===== config.mk =====
export PLATFORM = ihp-sg13g2
export DESIGN_NAME = serial_deserializer
export DESIGN_NICKNAME = d
export VERILOG_FILES = /design/src/rtl/serial_deserializer.sv
export SDC_FILE = /design/constraint.sdc
export NUM_CORES = 1
export LEC_CHECK = 0
export BUFFER_PORTS_ARGS = -buffer_cell sg13g2_buf_2
export CAP_MARGIN = 20
export CORE_AREA = 24 24 87 90
export CTS_BUF_LIST = sg13g2_buf_4 sg13g2_buf_8 sg13g2_buf_16
export DETAILED_ROUTE_END_ITERATION = 16
export DIE_AREA = 0 0 111 114
export PLACE_DENSITY = 0.64
export SLEW_MARGIN = 10
export SYNTH_ARGS = -nofsm -noshare
export SYNTH_HDL_FRONTEND = slang
export SYNTH_SLANG_ARGS = --single-unit

===== constraint.sdc =====
create_clock -name CLK -period 0.9 [get_ports CLK]
set_input_delay 0.09 -clock CLK [delete_from_list [all_inputs] [get_ports CLK]]
set_output_delay 0.09 -clock CLK [all_outputs]
set_load 0.01 [all_outputs]

===== src/rtl/serial_deserializer.sv =====
// rtl/serial_deserializer.sv - serial-to-parallel word receiver with a one-deep valid/ready output buffer
// Optional parity bit after each word: define PARITY_CHECK_EN.
module serial_deserializer #(
   parameter int WIDTH  = 4,
   parameter int PARITY = 0
) (
   input  logic             CLK,
   input  logic             CLEAR_N,
   input  logic             s_valid,
   input  logic             s_start,
   input  logic             s_in,
   input  logic             s_dir,
   output logic [WIDTH-1:0] p_output,
   output logic             p_valid,
   input  logic             p_ready,
   output logic             busy,
   output logic             overrun,
   input  logic             err_clr,
   output logic             parity_err
);

   localparam int CW = $clog2(WIDTH + 1);

   typedef enum logic [1:0] {IDLE, SHIFT, PAR} state_t;

   state_t           r_state;
   logic [CW-1:0]    r_cnt;
   logic [WIDTH-1:0] r_sh;
   logic             r_dir;
   logic [WIDTH-1:0] r_out;
   logic             r_valid;
   logic             r_busy;
   logic             r_overrun;
   logic             r_perr;

   logic [WIDTH-1:0] w_first;
   logic [WIDTH-1:0] w_shifted;
   logic             w_last;
   logic             w_done;
   logic [WIDTH-1:0] w_word;
   logic             w_perr;
   logic             w_can_load;

   assign w_first   = s_dir ? {s_in, {(WIDTH-1){1'b0}}} : {{(WIDTH-1){1'b0}}, s_in};
   assign w_shifted = r_dir ? {s_in, r_sh[WIDTH-1:1]} : {r_sh[WIDTH-2:0], s_in};
   assign w_last    = (r_state == SHIFT) && (r_cnt == CW'(WIDTH - 1));

`ifdef PARITY_CHECK_EN
   assign w_done = s_valid & ~s_start & (r_state == PAR);
   assign w_word = r_sh;
   assign w_perr = (^{r_sh, s_in}) != 1'(PARITY);
`else
   // The completing bit is folded in combinationally so the buffer loads on the same edge.
   assign w_done = s_valid & ~s_start & w_last;
   assign w_word = w_shifted;
   assign w_perr = 1'b0;
   logic w_unused_parity;
   assign w_unused_parity = (PARITY != 0);
`endif

   assign w_can_load = ~r_valid | p_ready;

   always_ff @(posedge CLK or negedge CLEAR_N) begin
      if (!CLEAR_N) begin
         r_state   <= IDLE;
         r_cnt     <= '0;
         r_sh      <= '0;
         r_dir     <= 1'b0;
         r_out     <= '0;
         r_valid   <= 1'b0;
         r_busy    <= 1'b0;
         r_overrun <= 1'b0;
         r_perr    <= 1'b0;
      end else begin
         if (s_valid) begin
            if (s_start) begin
               r_state <= SHIFT;
               r_busy  <= 1'b1;
               r_cnt   <= CW'(1);
               r_sh    <= w_first;
               r_dir   <= s_dir;
            end else begin
               case (r_state)
                  SHIFT: begin
                     r_sh  <= w_shifted;
                     r_cnt <= r_cnt + 1'b1;
                     if (w_last) begin
`ifdef PARITY_CHECK_EN
                        r_state <= PAR;
`else
                        r_state <= IDLE;
                        r_busy  <= 1'b0;
                        r_cnt   <= '0;
`endif
                     end
                  end
                  PAR: begin
                     r_state <= IDLE;
                     r_busy  <= 1'b0;
                     r_cnt   <= '0;
                  end
                  default: ;
               endcase
            end
         end

         if (err_clr) begin
            r_overrun <= 1'b0;
            r_perr    <= 1'b0;
         end
         // A dropped word must set overrun even when err_clr is asserted in the same cycle.
         if (w_done) begin
            if (w_can_load) begin
               r_out   <= w_word;
               r_valid <= 1'b1;
               r_perr  <= w_perr;
            end else begin
               r_overrun <= 1'b1;
            end
         end else if (r_valid && p_ready) begin
            r_valid <= 1'b0;
         end
      end
   end

   assign p_output   = r_out;
   assign p_valid    = r_valid;
   assign busy       = r_busy;
   assign overrun    = r_overrun;
   assign parity_err = r_perr;

endmodule

# Yosys cells after proc, flatten, opt, wreduce, memory -nomap -nowiden
# Index checks and enable logic that the tools add are counted.
[totals]
inputBits = 8
register_bits = 18
wordCells = 53
output_inout_bits = 8
[classes]
n_mux = 22
n_eq_ne = 5
n_bitwise = 5
n_addsub = 1
n_reduce_logical = 11
[op_table]
columns = ["cell", "n"]
rows = [
  ["$mux 4", 4],
  ["$mux 1", 11],
  ["$reduce_and 2->1", 5],
  ["$mux 3", 2],
  ["$pmux 3 s2", 1],
  ["$mux 2", 2],
  ["$pmux 2 s2", 1],
  ["$reduce_bool 2->1", 2],
  ["$add 3x1->3 const B", 1],
  ["$eq 3x2->1 const B", 1],
  ["$ne 3x3->1 const B", 1],
  ["$reduce_and 3->1", 1],
  ["$reduce_bool 3->1", 1],
  ["$and 1x1->1", 2],
  ["$eq 2x1->1 const B", 1],
  ["$eq 2x2->1 const B", 1],
  ["$logic_and 1x1->1", 2],
  ["$ne 2x1->1 const B", 1],
  ["$not 1->1", 2],
  ["$pmux 1 s2", 1],
  ["$or 1x1->1", 1],
]

# Logic depth before layout (Yosys ltp)
# Gate-level depths: netlist of run 1.
[logic_depth]
word_depth = 5
depth_mapped = 3
mapped_depth_nobuf = 3

# Worst setup path after synthesis of run 1
# OpenSTA, ideal clock, no wires.
[synth_path]
path_type = "register to register"
startpoint = "register busy (netlist name)"
endpoint = "register r_out[0], in the netlist p_output[0]"
synth_period_minus_slack_ps = 948
n_path_buf = 0
setup_time_ps = 122
stages_incl_launch_ff = 4
required_time_ps = 778
path_slack_ps = -48
arrival_time_ps = 826
cell_sequence = "dfrbpq_1 -> nand3b_1 -> nor3_2 -> mux2_1"
[synth_rtl]
columns = ["item", "line_no", "rtl"]
rows = [
  ["to (signal assigned)", "114", "r_out <= w_word;"],
  ["to (decl)", "30", "logic [WIDTH-1:0] r_out;"],
]

# Worst setup path after layout of run 1
[layout_path]
startpoint = "register r_cnt[1]"
endpoint = "register r_out[1], in the netlist p_output[1]"
[layout_via]
elab_chain_cells = 4
[layout_rtl]
columns = ["item", "line_no", "rtl"]
rows = [
  ["from (decl)", "27", "logic [CW-1:0] r_cnt;"],
  ["from (signal assigned)", "86", "r_cnt <= r_cnt + 1'b1;"],
  ["$eq 3x2->1", "46", "assign w_last = (r_state == SHIFT) && (r_cnt == CW'(WIDTH - 1));"],
  ["$logic_and 1x1->1", "46", ""],
  ["$and 1x1->1", "54", "assign w_done = s_valid & ~s_start & w_last;"],
  ["$reduce_and 2->1 (no line)", "-", ""],
]
# No other way between the ends.
# A chain may end at the register's enable or synchronous reset.

==> results of run 1 <==
-- synth_stat cells, drive strengths merged --
library cell,instances,area [sq um]
nor3,2,25.4
a22oi,1,10.8
nand2,8,58.1
nand3b,2,25.4
dfrbpq,16,784
nand4,2,21.8
o21ai,6,54.4
nand3,4,36.3
inv,6,32.7
nor2b,4,36.3
mux2,8,145
nand2b,4,36.3
or2,1,10.9
a21o,2,25.4
a21oi,1,9.07
-- metrics by stage --
stage / setup slack [ps] / std cells / setup TNS [ps]
finish: 73.9 / 100 / 0
global route: -9.31 / 100 / -28.2
CTS: 46.0 / 99 / 0
detailed placement: 53.2 / 91 / 0
global placement: 58.1 / 91 / 0
floorplan: -21.3 / 67 / -85.3
-- layout make-up --
type | count | area (sq um)
Fill cell | 240 | 2190
Sequential cell | 16 | 786
Multi-Input combinational cell | 45 | 495
Timing Repair Buffer | 25 | 209
Clock buffer | 5 | 72.6
Inverter | 6 | 32.7
Clock inverter | 3 | 16.3
-- worst max-delay path, stage by stage, from the launching register on --
cell and delay, ps:
dfrbpq_1 190, nand3b_1 120, nor3_2 210, mux2_1 200
-- power breakdown --
group,switching (W),total [W],internal (W)
clock network,0.000158,0.000371,0.000213
logic,0.000203,0.000431,0.000228
registers,0.0000616,0.00128,0.00121
total,0.000422,0.00208,0.00166
-- cell families (layout without fill, tap and decap cells) --
| kind of cell | count (synthesis) | after routing | synth area share (%) |
|---|---|---|---|
| and+or+nand+nor | 27 | 27 | 19.1 |
| AOI/OAI and AO/OA | 10 | 10 | 7.60 |
| buffers and inverters | 6 | 39 | 2.49 |
| muxes | 8 | 8 | 11.1 |
| DFF | 16 | 16 | 59.8 |
-- per-layer routing --
| layer | vias to the layer above | wire (um) | global-route usage (%) | share of wire (%) |
|---|---|---|---|---|
| Metal5 | - | 0 | 0 | 0 |
| Metal4 | 0 | 13 | 0 | 0.57 |
| Metal3 | 4 | 1170 | 5.09 | 51 |
| Metal2 | 242 | 1090 | 6.40 | 48 |
| Metal1 | 311 | - | - | - |
-- worst paths after layout --
| check | start | to | slack [ps] | cells past startpoint |
|---|---|---|---|---|
| min in group asynchronous | CLEAR_N | p_output[3] | 310 | 2 |
| max in group asynchronous | CLEAR_N | r_cnt[1] | 530 | 2 |
| worst max-delay path | r_cnt[1] | p_output[1] | 70 | 3 |
| worst min register to register | r_cnt[2] | r_cnt[2] | 270 | 2 |
| worst min-delay path | err_clr | parity_err | 30 | 2 |
| worst max register to register | r_cnt[1] | p_output[1] | 70 | 3 |
-- registers in the layout, indices dropped and copies added (netlist names) --
signal,flops
p_output,4
r_sh,4
overrun,1
p_valid,1
busy,1
r_dir,1
parity_err,1
r_cnt,3
-- cells in the final DEF, fill, tap and decap left out --
master / n
buf_2: 15
dfrbpq_1: 15
buf_1: 10
inv_1: 9
mux2_1: 8
nand2_1: 8
o21ai_1: 6
buf_4: 5
nor2b_1: 4
nand2b_1: 4
nand3_1: 4
nand3b_1: 2
nand4_1: 2
a21o_1: 2
nor3_2: 1
nor3_1: 1
or2_2: 1
a21oi_1: 1
a22oi_1: 1
dfrbpq_2: 1
==> metrics, run 1 <==
Via density=approximately 5.6; final wirelength=approximately 2300 um; Overall Power=0.00208 W; Final Wtd Congestion=between 0.5 and 0.6; Vias=approximately 560; critical path data arrival time=890 ps; Peak supply drop=about 12000 uV; Util after Layout=between 40% and 50%; average wire per standard cell=approximately 23 um; total clock sinks=16; drt first pass iters=4; clk_skew=approximately 3.3 ps; RSZ-0062 raised after global routing=true; vias in the first global route=610; First DRT Iteration DRCs=34; Area growth syn-to-layout=22.8%; final setup violating endpoints=0; Buffers on Ports=15; CTS tree=done; Power Dens Cells=1290 nW/um^2; grt ovf=0; pins over their fanout limit=0; first-pass GRT wire length=3790 um; antenna cells=0; max-cap violations=0; Hold Buf Count CTS=0; sequential element share of the synthesized area=roughly three fifths; DP Area=between 1500 and 2000 sq um; Tapcell Cnt=0; Worst EP required=between 900 and 1000 ps; die outline width=111 um; final instance area=roughly 1600 sq um; antenna viol nets, final=0; FMAX=about 1.2 GHz; Total Routing Usage GR=between 2 and 3%; worst skew pair latency=between 150 and 200 ps; HP Class=in2reg; Worst Setup End Kind=flip-flop; Nets=107; Netlist cell types=16; total nets after synthesis=75; Leak Pwr=144 nW; startpoint types=flip-flop; Initial Utilization=34.5%; die extent in y=roughly 110 um; Setup Buffers After CTS=0; antenna violations before repair=0; Ys Warns=1; Seq cells post-synth=16; core area=approximately 3800 sq um; clock slew at reported path FFs=around 40 ps; kind of critical path=reg2reg; status=finished, final reports clean; Tmin final=between 800 and 900 ps; Cells after Synth=67; relative slew slack=between 90% and 100%; row count=16; clk root buf=buf_4; drc violations=0; Mapped Area=1310 sq um; maximum buffer depth of the clock tree=2; post-CTS resize count=0; Hold Vio Cnt, Final=0; Syn Area/Cell=a little under 20 sq um; CTS buffer count=5; CTS H-tree depth=2; HPWL Detailed=1860 um; overall die area=about 13000 sq um; Slew Limit Fails=0; Min Hold Slack=between 30 and 40 ps; pin count of the biggest net entering global routing=9; Worst-Margin Slew=approximately 240 ps; crit share post-route=91.8%; share of cells above drive strength 1=23.0%; IO Pins=16; worst-path fanout max=5
No activity file was read; power rests on OpenSTA's default activity.
==> inputs of run 2 (changes only) <==
ABC_AREA = 1   (was unset)
PLACE_DENSITY = 0.65   (was 0.64)
SETUP_SLACK_MARGIN = 0.15   (was unset)
==> metrics, run 2 <==
Buffers on Ports=15 (unchanged); Ys Warns=1 (unchanged); Seq cells post-synth=16 (unchanged); top_reg_cell synth=dfrbpq_1; fillcell total=242 (+0.83%); Hold Vio Cnt, Final=0 (unchanged); final setup violating endpoints=0 (unchanged); total clock sinks=16 (unchanged); compound-cell area share of the yosys netlist=8.33% (+0.73 points); Tapcell Cnt=0 (unchanged); pins over their fanout limit=0 (unchanged); Leak Pwr=137 nW (-5.0%); Worst EP required=970 ps (about the same); combinational power share=20.8% (about the same); setup TNS=0 ps (unchanged); Hold Buf Count CTS=0 (unchanged); drc violations=0 (unchanged); Via density=5.53 (-0.66%); Vias=664 (+19%); antenna cells=0 (unchanged); Total Routing Usage GR=3.11% (+0.28 points); Synth area leader=dfrbpq_1; Tmin final=732 ps (-93.7 ps); multi-input logic area=535 sq um (+8.1%); relative slew slack=91.4% (+0.90 points); crit-path max cell delay=200 ps (about the same); Initial Utilization=35.5% (+1.0 points); XOR/XNOR Fraction of Synth Area=0% (unchanged); HP Class=in2reg; post-route insts no fill=120 (+20%); crit path buf inv count=1 (+1); clk_skew=2.67 ps (-0.615 ps); final wirelength=2590 um (+14%); Mapped Area=1350 sq um (+2.9%); FMAX=1.37 GHz (+13%); startpoint types=flip-flop; worst path cell trace=nand2_2, nor2b_2, nand3_1, buf_4, nand2_2, nand2_2; vias in the first global route=673 (+10%); Clk network pwr share=18.0% (about the same); row count=16 (unchanged); Final Wtd Congestion=0.522 (-0.78%); maximum buffer depth of the clock tree=2 (unchanged); share of cells above drive strength 1=32.5% (+9.5 points); Slew Limit Fails=0 (unchanged); Worst-Margin Slew=217 ps (-22.5 ps); total nets after synthesis=92 (+23%); Crit path top cell by count=nand2_2; Nets=127 (+19%); worst skew pair latency=180 ps (about the same); post-synthesis simple-gate area fraction=28.4% (+9.3 points); overall die area=12700 sq um (unchanged); drt first pass iters=4 (unchanged); most frequent cells in the layout=16 x nand2_1, 15 x buf_2, 12 x buf_1; Sw Pwr=0.000486 W (+15%); FF/Latch Area=793 sq um (+0.92%); Worst Setup End Kind=flip-flop; antenna violations before repair=0 (unchanged); First DRT Iteration DRCs=44 (+29%); clk root buf=buf_4; post-synthesis mux area share=1.34% (-9.7 points); internal power component=0.00165 W (-0.34%); grt ovf=0 (unchanged); Power Dens Cells=1240 nW/um^2 (-3.9%); kind of critical path=reg2reg; antenna viol nets, final=0 (unchanged); max-cap violations=0 (unchanged); top-count cell post-synth=nand2_1; Flop pwr share=61.2% (-0.2 points); top post-synthesis cells by count=21 x nand2_1, 16 x dfrbpq_1, 10 x nand3_1; HPWL Detailed=1950 um (+5.0%); Cells after Synth=84 (+25%); Area growth syn-to-layout=27.7%; RSZ-0062 raised after global routing=true; DP Cell Count=102 (+12%); top post-synthesis cells by area=dfrbpq_1 58%, nand2_1 11%, nand3_1 6.7%; pin count of the biggest net entering global routing=9 (unchanged); status=finished, final reports clean; Peak supply drop=12600 uV (+9.1%); average wire per standard cell=21.6 um (-5.2%); slowest cell on the critical path=dfrbpq_2; CP delay by family, top=simple AND/OR/NAND/NOR gates; first-pass GRT wire length=4060 um (+7.0%); clock slew at reported path FFs=40 ps (about the same); die outline width=111 um (unchanged); CTS tree=done; core area=3800 sq um (unchanged); CTS H-tree depth=2 (unchanged); largest family of logic cells by synthesized area=simple AND/OR/NAND/NOR gates; share of the synthesized area in the top cell type=58.1% (-1.7 points); Netlist cell types=17 (+1); Net Sw Frac=22.8% (+2.4 points); Syn Area/Cell=16.1 sq um (-18%); IO Pins=16 (unchanged); worst-path fanout max=6 (+1); critical path data arrival time=800 ps (-90 ps); sequential element share of the synthesized area=58.1% (-1.7 points); most common cell after layout, fill and taps aside=nand2_1; crit share post-route=81.4% (-10 points); CTS buffer count=5 (unchanged); die extent in y=114 um (unchanged)
-- run 2: logic make-up (layout without fill, tap and decap cells) --
kind of cell,Yosys count,after routing
AOI/OAI and AO/OA,12,12
DFF,16,16
buffers and inverters,9,45
and+or+nand+nor,46,46
muxes,1,1
-- run 2: worst paths after layout --
kind / start / to / depth (start not counted) / slack (ps)
worst min-delay path: err_clr / parity_err / 2 / 30
worst min register to register: parity_err / parity_err / 2 / 280
worst max register to register: busy / p_output[2] / 6 / 170
min in group asynchronous: CLEAR_N / r_sh[1] / 1 / 80
worst max-delay path: busy / p_output[2] / 6 / 170
max in group asynchronous: CLEAR_N / p_output[1] / 2 / 540
-- run 2: repair_timing --
action	CTS	global route
pin swaps	2	7
setup buffers	2	8
cloned	0	0
setup endpoints to repair	8	9
gates resized for setup	4	9
-- run 2: metrics by stage --
step	power [W]	hold slack [ps]	setup WS (ps)	utilization, %	area, sq um
after global routing	0.00225	15.3	124	45.3	1720
after floorplan	0.00150	146	153	-	1350
after global placement	0.00166	221	66.0	39.7	1510
after CTS	0.00208	20.3	152	42.9	1630
final	0.00214	26.9	168	45.3	1720
after detailed placement	0.00167	219	42.6	39.7	1510
-- run 2: routing by layer --
metal / GRT usage [%] / wire length [um] / vias to the layer above / share of wire, %
Metal5: 0 / 0 / - / 0
Metal3: 5.46 / 1320 / 2 / 51
Metal2: 7.21 / 1270 / 306 / 49
Metal4: 0 / 2 / 0 / 0.077
Metal1: - / - / 356 / -
-- run 2: power by group through the flow --
stage	combinational [W]	sequential, W	clock (W)
2_1_floorplan	0.000197	0.00130	0
3_3_place_gp	0.000366	0.00129	0
3_5_place_dp	0.000369	0.00130	0
4_1_cts	0.000387	0.00130	0.000396
5_1_grt	0.000502	0.00132	0.000424
6_report	0.000445	0.00131	0.000385
-- run 2: final cells by class --
| type | instances | area share [%] |
|---|---|---|
| sequential | 16 | 46.0 |
| multi-input combinational | 59 | 31.1 |
| timing repair buffer | 29 | 15.2 |
| clock buffer | 5 | 4.21 |
| inverter | 8 | 2.63 |
| clock inverter | 3 | 0.947 |
==> inputs of run 3 (changes only) <==
PLACE_DENSITY = 0.63   (was 0.65)
clock period = 0.8 ns   (was 0.9 ns; I/O delays follow)
==> metrics, run 3 (synthesized netlist as in run 2, its figures left out) <==
HPWL Detailed=1940 um (-0.76%); FF/Latch Area=793 sq um (unchanged); antenna violations before repair=0 (unchanged); pins over their fanout limit=0 (unchanged); most common cell after layout, fill and taps aside=buf_2; clk_skew=3.62 ps (+0.948 ps); Worst Setup End Kind=flip-flop; Peak supply drop=6320 uV (-50%); slowest cell on the critical path=dfrbpq_2; Tapcell Cnt=0 (unchanged); Slew Limit Fails=0 (unchanged); startpoint types=flip-flop; antenna cells=0 (unchanged); Leak Pwr=132 nW (-3.3%); Tmin final=763 ps (+30.1 ps); overall die area=12700 sq um (unchanged); Via density=5.63 (+1.8%); Total Routing Usage GR=3.39% (+0.27 points); final setup violating endpoints=0 (unchanged); grt ovf=0 (unchanged); crit share post-route=95.3% (+14 points); kind of critical path=reg2reg; most frequent cells in the layout=17 x buf_2, 15 x nand2_1, 12 x buf_1; core area=3800 sq um (unchanged); Clk network pwr share=17.3% (-0.7 points); worst path cell trace=nand2_2, nor2_2, nand3_1, buf_4, nand2_1, nand2_1; critical path data arrival time=830 ps (+30 ps); CTS buffer count=5 (unchanged); Vias=704 (+6.0%); internal power component=0.00191 W (+16%); Area growth syn-to-layout=36.0%; pre-CTS WS=-11.4 ps (-53.9 ps); drt first pass iters=4 (unchanged); Worst-Margin Slew=130 ps (-86.8 ps); final wirelength=2820 um (+8.9%); Nets=132 (+3.9%); Min Hold Slack=27.5 ps (+0.626 ps); maximum buffer depth of the clock tree=2 (unchanged); HP Class=in2reg; CTS H-tree depth=2 (unchanged); crit-path max cell delay=200 ps (about the same); First DRT Iteration DRCs=69 (+57%); pin count of the biggest net entering global routing=9 (unchanged); clock slew at reported path FFs=40 ps (about the same); first-pass GRT wire length=4460 um (+9.8%); drc violations=0 (unchanged); Hold Vio Cnt, Final=0 (unchanged); vias in the first global route=724 (+7.6%); Worst EP required=870 ps (-100 ps); average wire per standard cell=22.6 um (+4.6%); CTS tree=done; Buffers on Ports=15 (unchanged); relative slew slack=94.8% (+3.5 points); combinational power share=23.2% (+2.4 points); Setup WS post-layout=37.4 ps (-130 ps); status=finished, final reports clean; worst skew pair latency=180 ps (about the same); max-cap violations=0 (unchanged); IO Pins=16 (unchanged); clk root buf=buf_4; antenna viol nets, final=0 (unchanged); total clock sinks=16 (unchanged); row count=16 (unchanged); Sw Pwr=0.000571 W (+17%); die outline width=111 um (unchanged); DP Area=1530 sq um (+1.4%); Util after Layout=48.3% (+3.0 points); worst-path fanout max=6 (unchanged); multi-input logic area=562 sq um (+5.1%); fillcell total=238 (-1.7%); final instance area=1840 sq um (+6.5%); share of cells above drive strength 1=40.0% (+7.5 points); Hold Buf Count CTS=0 (unchanged); FMAX=1.31 GHz (-3.9%); Final Wtd Congestion=0.509 (-2.4%); RSZ-0062 raised after global routing=true; die extent in y=114 um (unchanged); Net Sw Frac=23.0% (+0.28 points); Flop pwr share=59.4% (-1.8 points); Power Dens Cells=1350 nW/um^2 (+8.9%); Initial Utilization=35.5% (unchanged); Crit path top cell by count=nand2_1
-- run 3: changes by cell type in the layout (fill, tap and decap cells not counted), moves of 2 or more --
cell,delta
buf_8,+2
nor3_1,-2
buf_2,+2
nor3_2,+2
-- run 3: path summary, 6_finish.rpt --
check / start / end / slack, ps / cells past startpoint
setup / recovery: r_cnt[1] / p_output[0] / 40 / 6
setup reg to reg: r_cnt[1] / p_output[0] / 40 / 6
hold / removal: err_clr / parity_err / 30 / 2
max in group asynchronous: CLEAR_N / parity_err / 490 / 2
hold reg to reg: parity_err / parity_err / 290 / 2
min in group asynchronous: CLEAR_N / r_cnt[0] / 140 / 1
-- run 3: routing by layer --
layer	vias to the layer above	share of wire, %	global-route usage [%]	wire length [um]
Metal5	-	0	0	0
Metal1	368	-	-	-
Metal2	315	48	8.10	1360
Metal3	21	47	5.74	1330
Metal4	0	4.4	0	124
-- run 3: per-stage QoR --
stage	cells	TNS (ps)	total power (W)
after floorplan	84	0	0.00169
after detailed placement	104	-28.4	0.00188
final	125	0	0.00248
after global placement	104	0	0.00187
after global routing	125	-178	0.00263
after CTS	122	0	0.00241
-- run 3: final cells by class --
type                            instances  area share (%)
Clock buffer                            5            3.95
Clock inverter                          3           0.889
Inverter                                8            2.77
Multi-Input combinational cell         59            30.6
Sequential cell                        16            43.2
Timing Repair Buffer                   34            18.6
-- run 3: worst max-delay path: cells and delay by family, from the launching register on --
family,cells,cell delay (ps)
flip-flops,1,200
AND/OR/NAND/NOR,5,340
buffers and inverters,1,110
-- run 3: power by group through the flow --
| stage | combinational, W | sequential (W) | clock, W |
|---|---|---|---|
| after floorplan | 0.000223 | 0.00147 | 0 |
| after global placement | 0.000411 | 0.00146 | 0 |
| after detailed placement | 0.000419 | 0.00146 | 0 |
| after CTS | 0.000493 | 0.00147 | 0.000448 |
| after global routing | 0.000640 | 0.00149 | 0.000496 |
| final | 0.000576 | 0.00147 | 0.000430 |
-- run 3: timing repair --
| action | 4_1_cts | 5_1_grt |
|---|---|---|
| setup buffers | 10 | 3 |
| pin swaps | 5 | 11 |
| setup endpoints to repair | 13 | 16 |
| resized for setup | 9 | 15 |
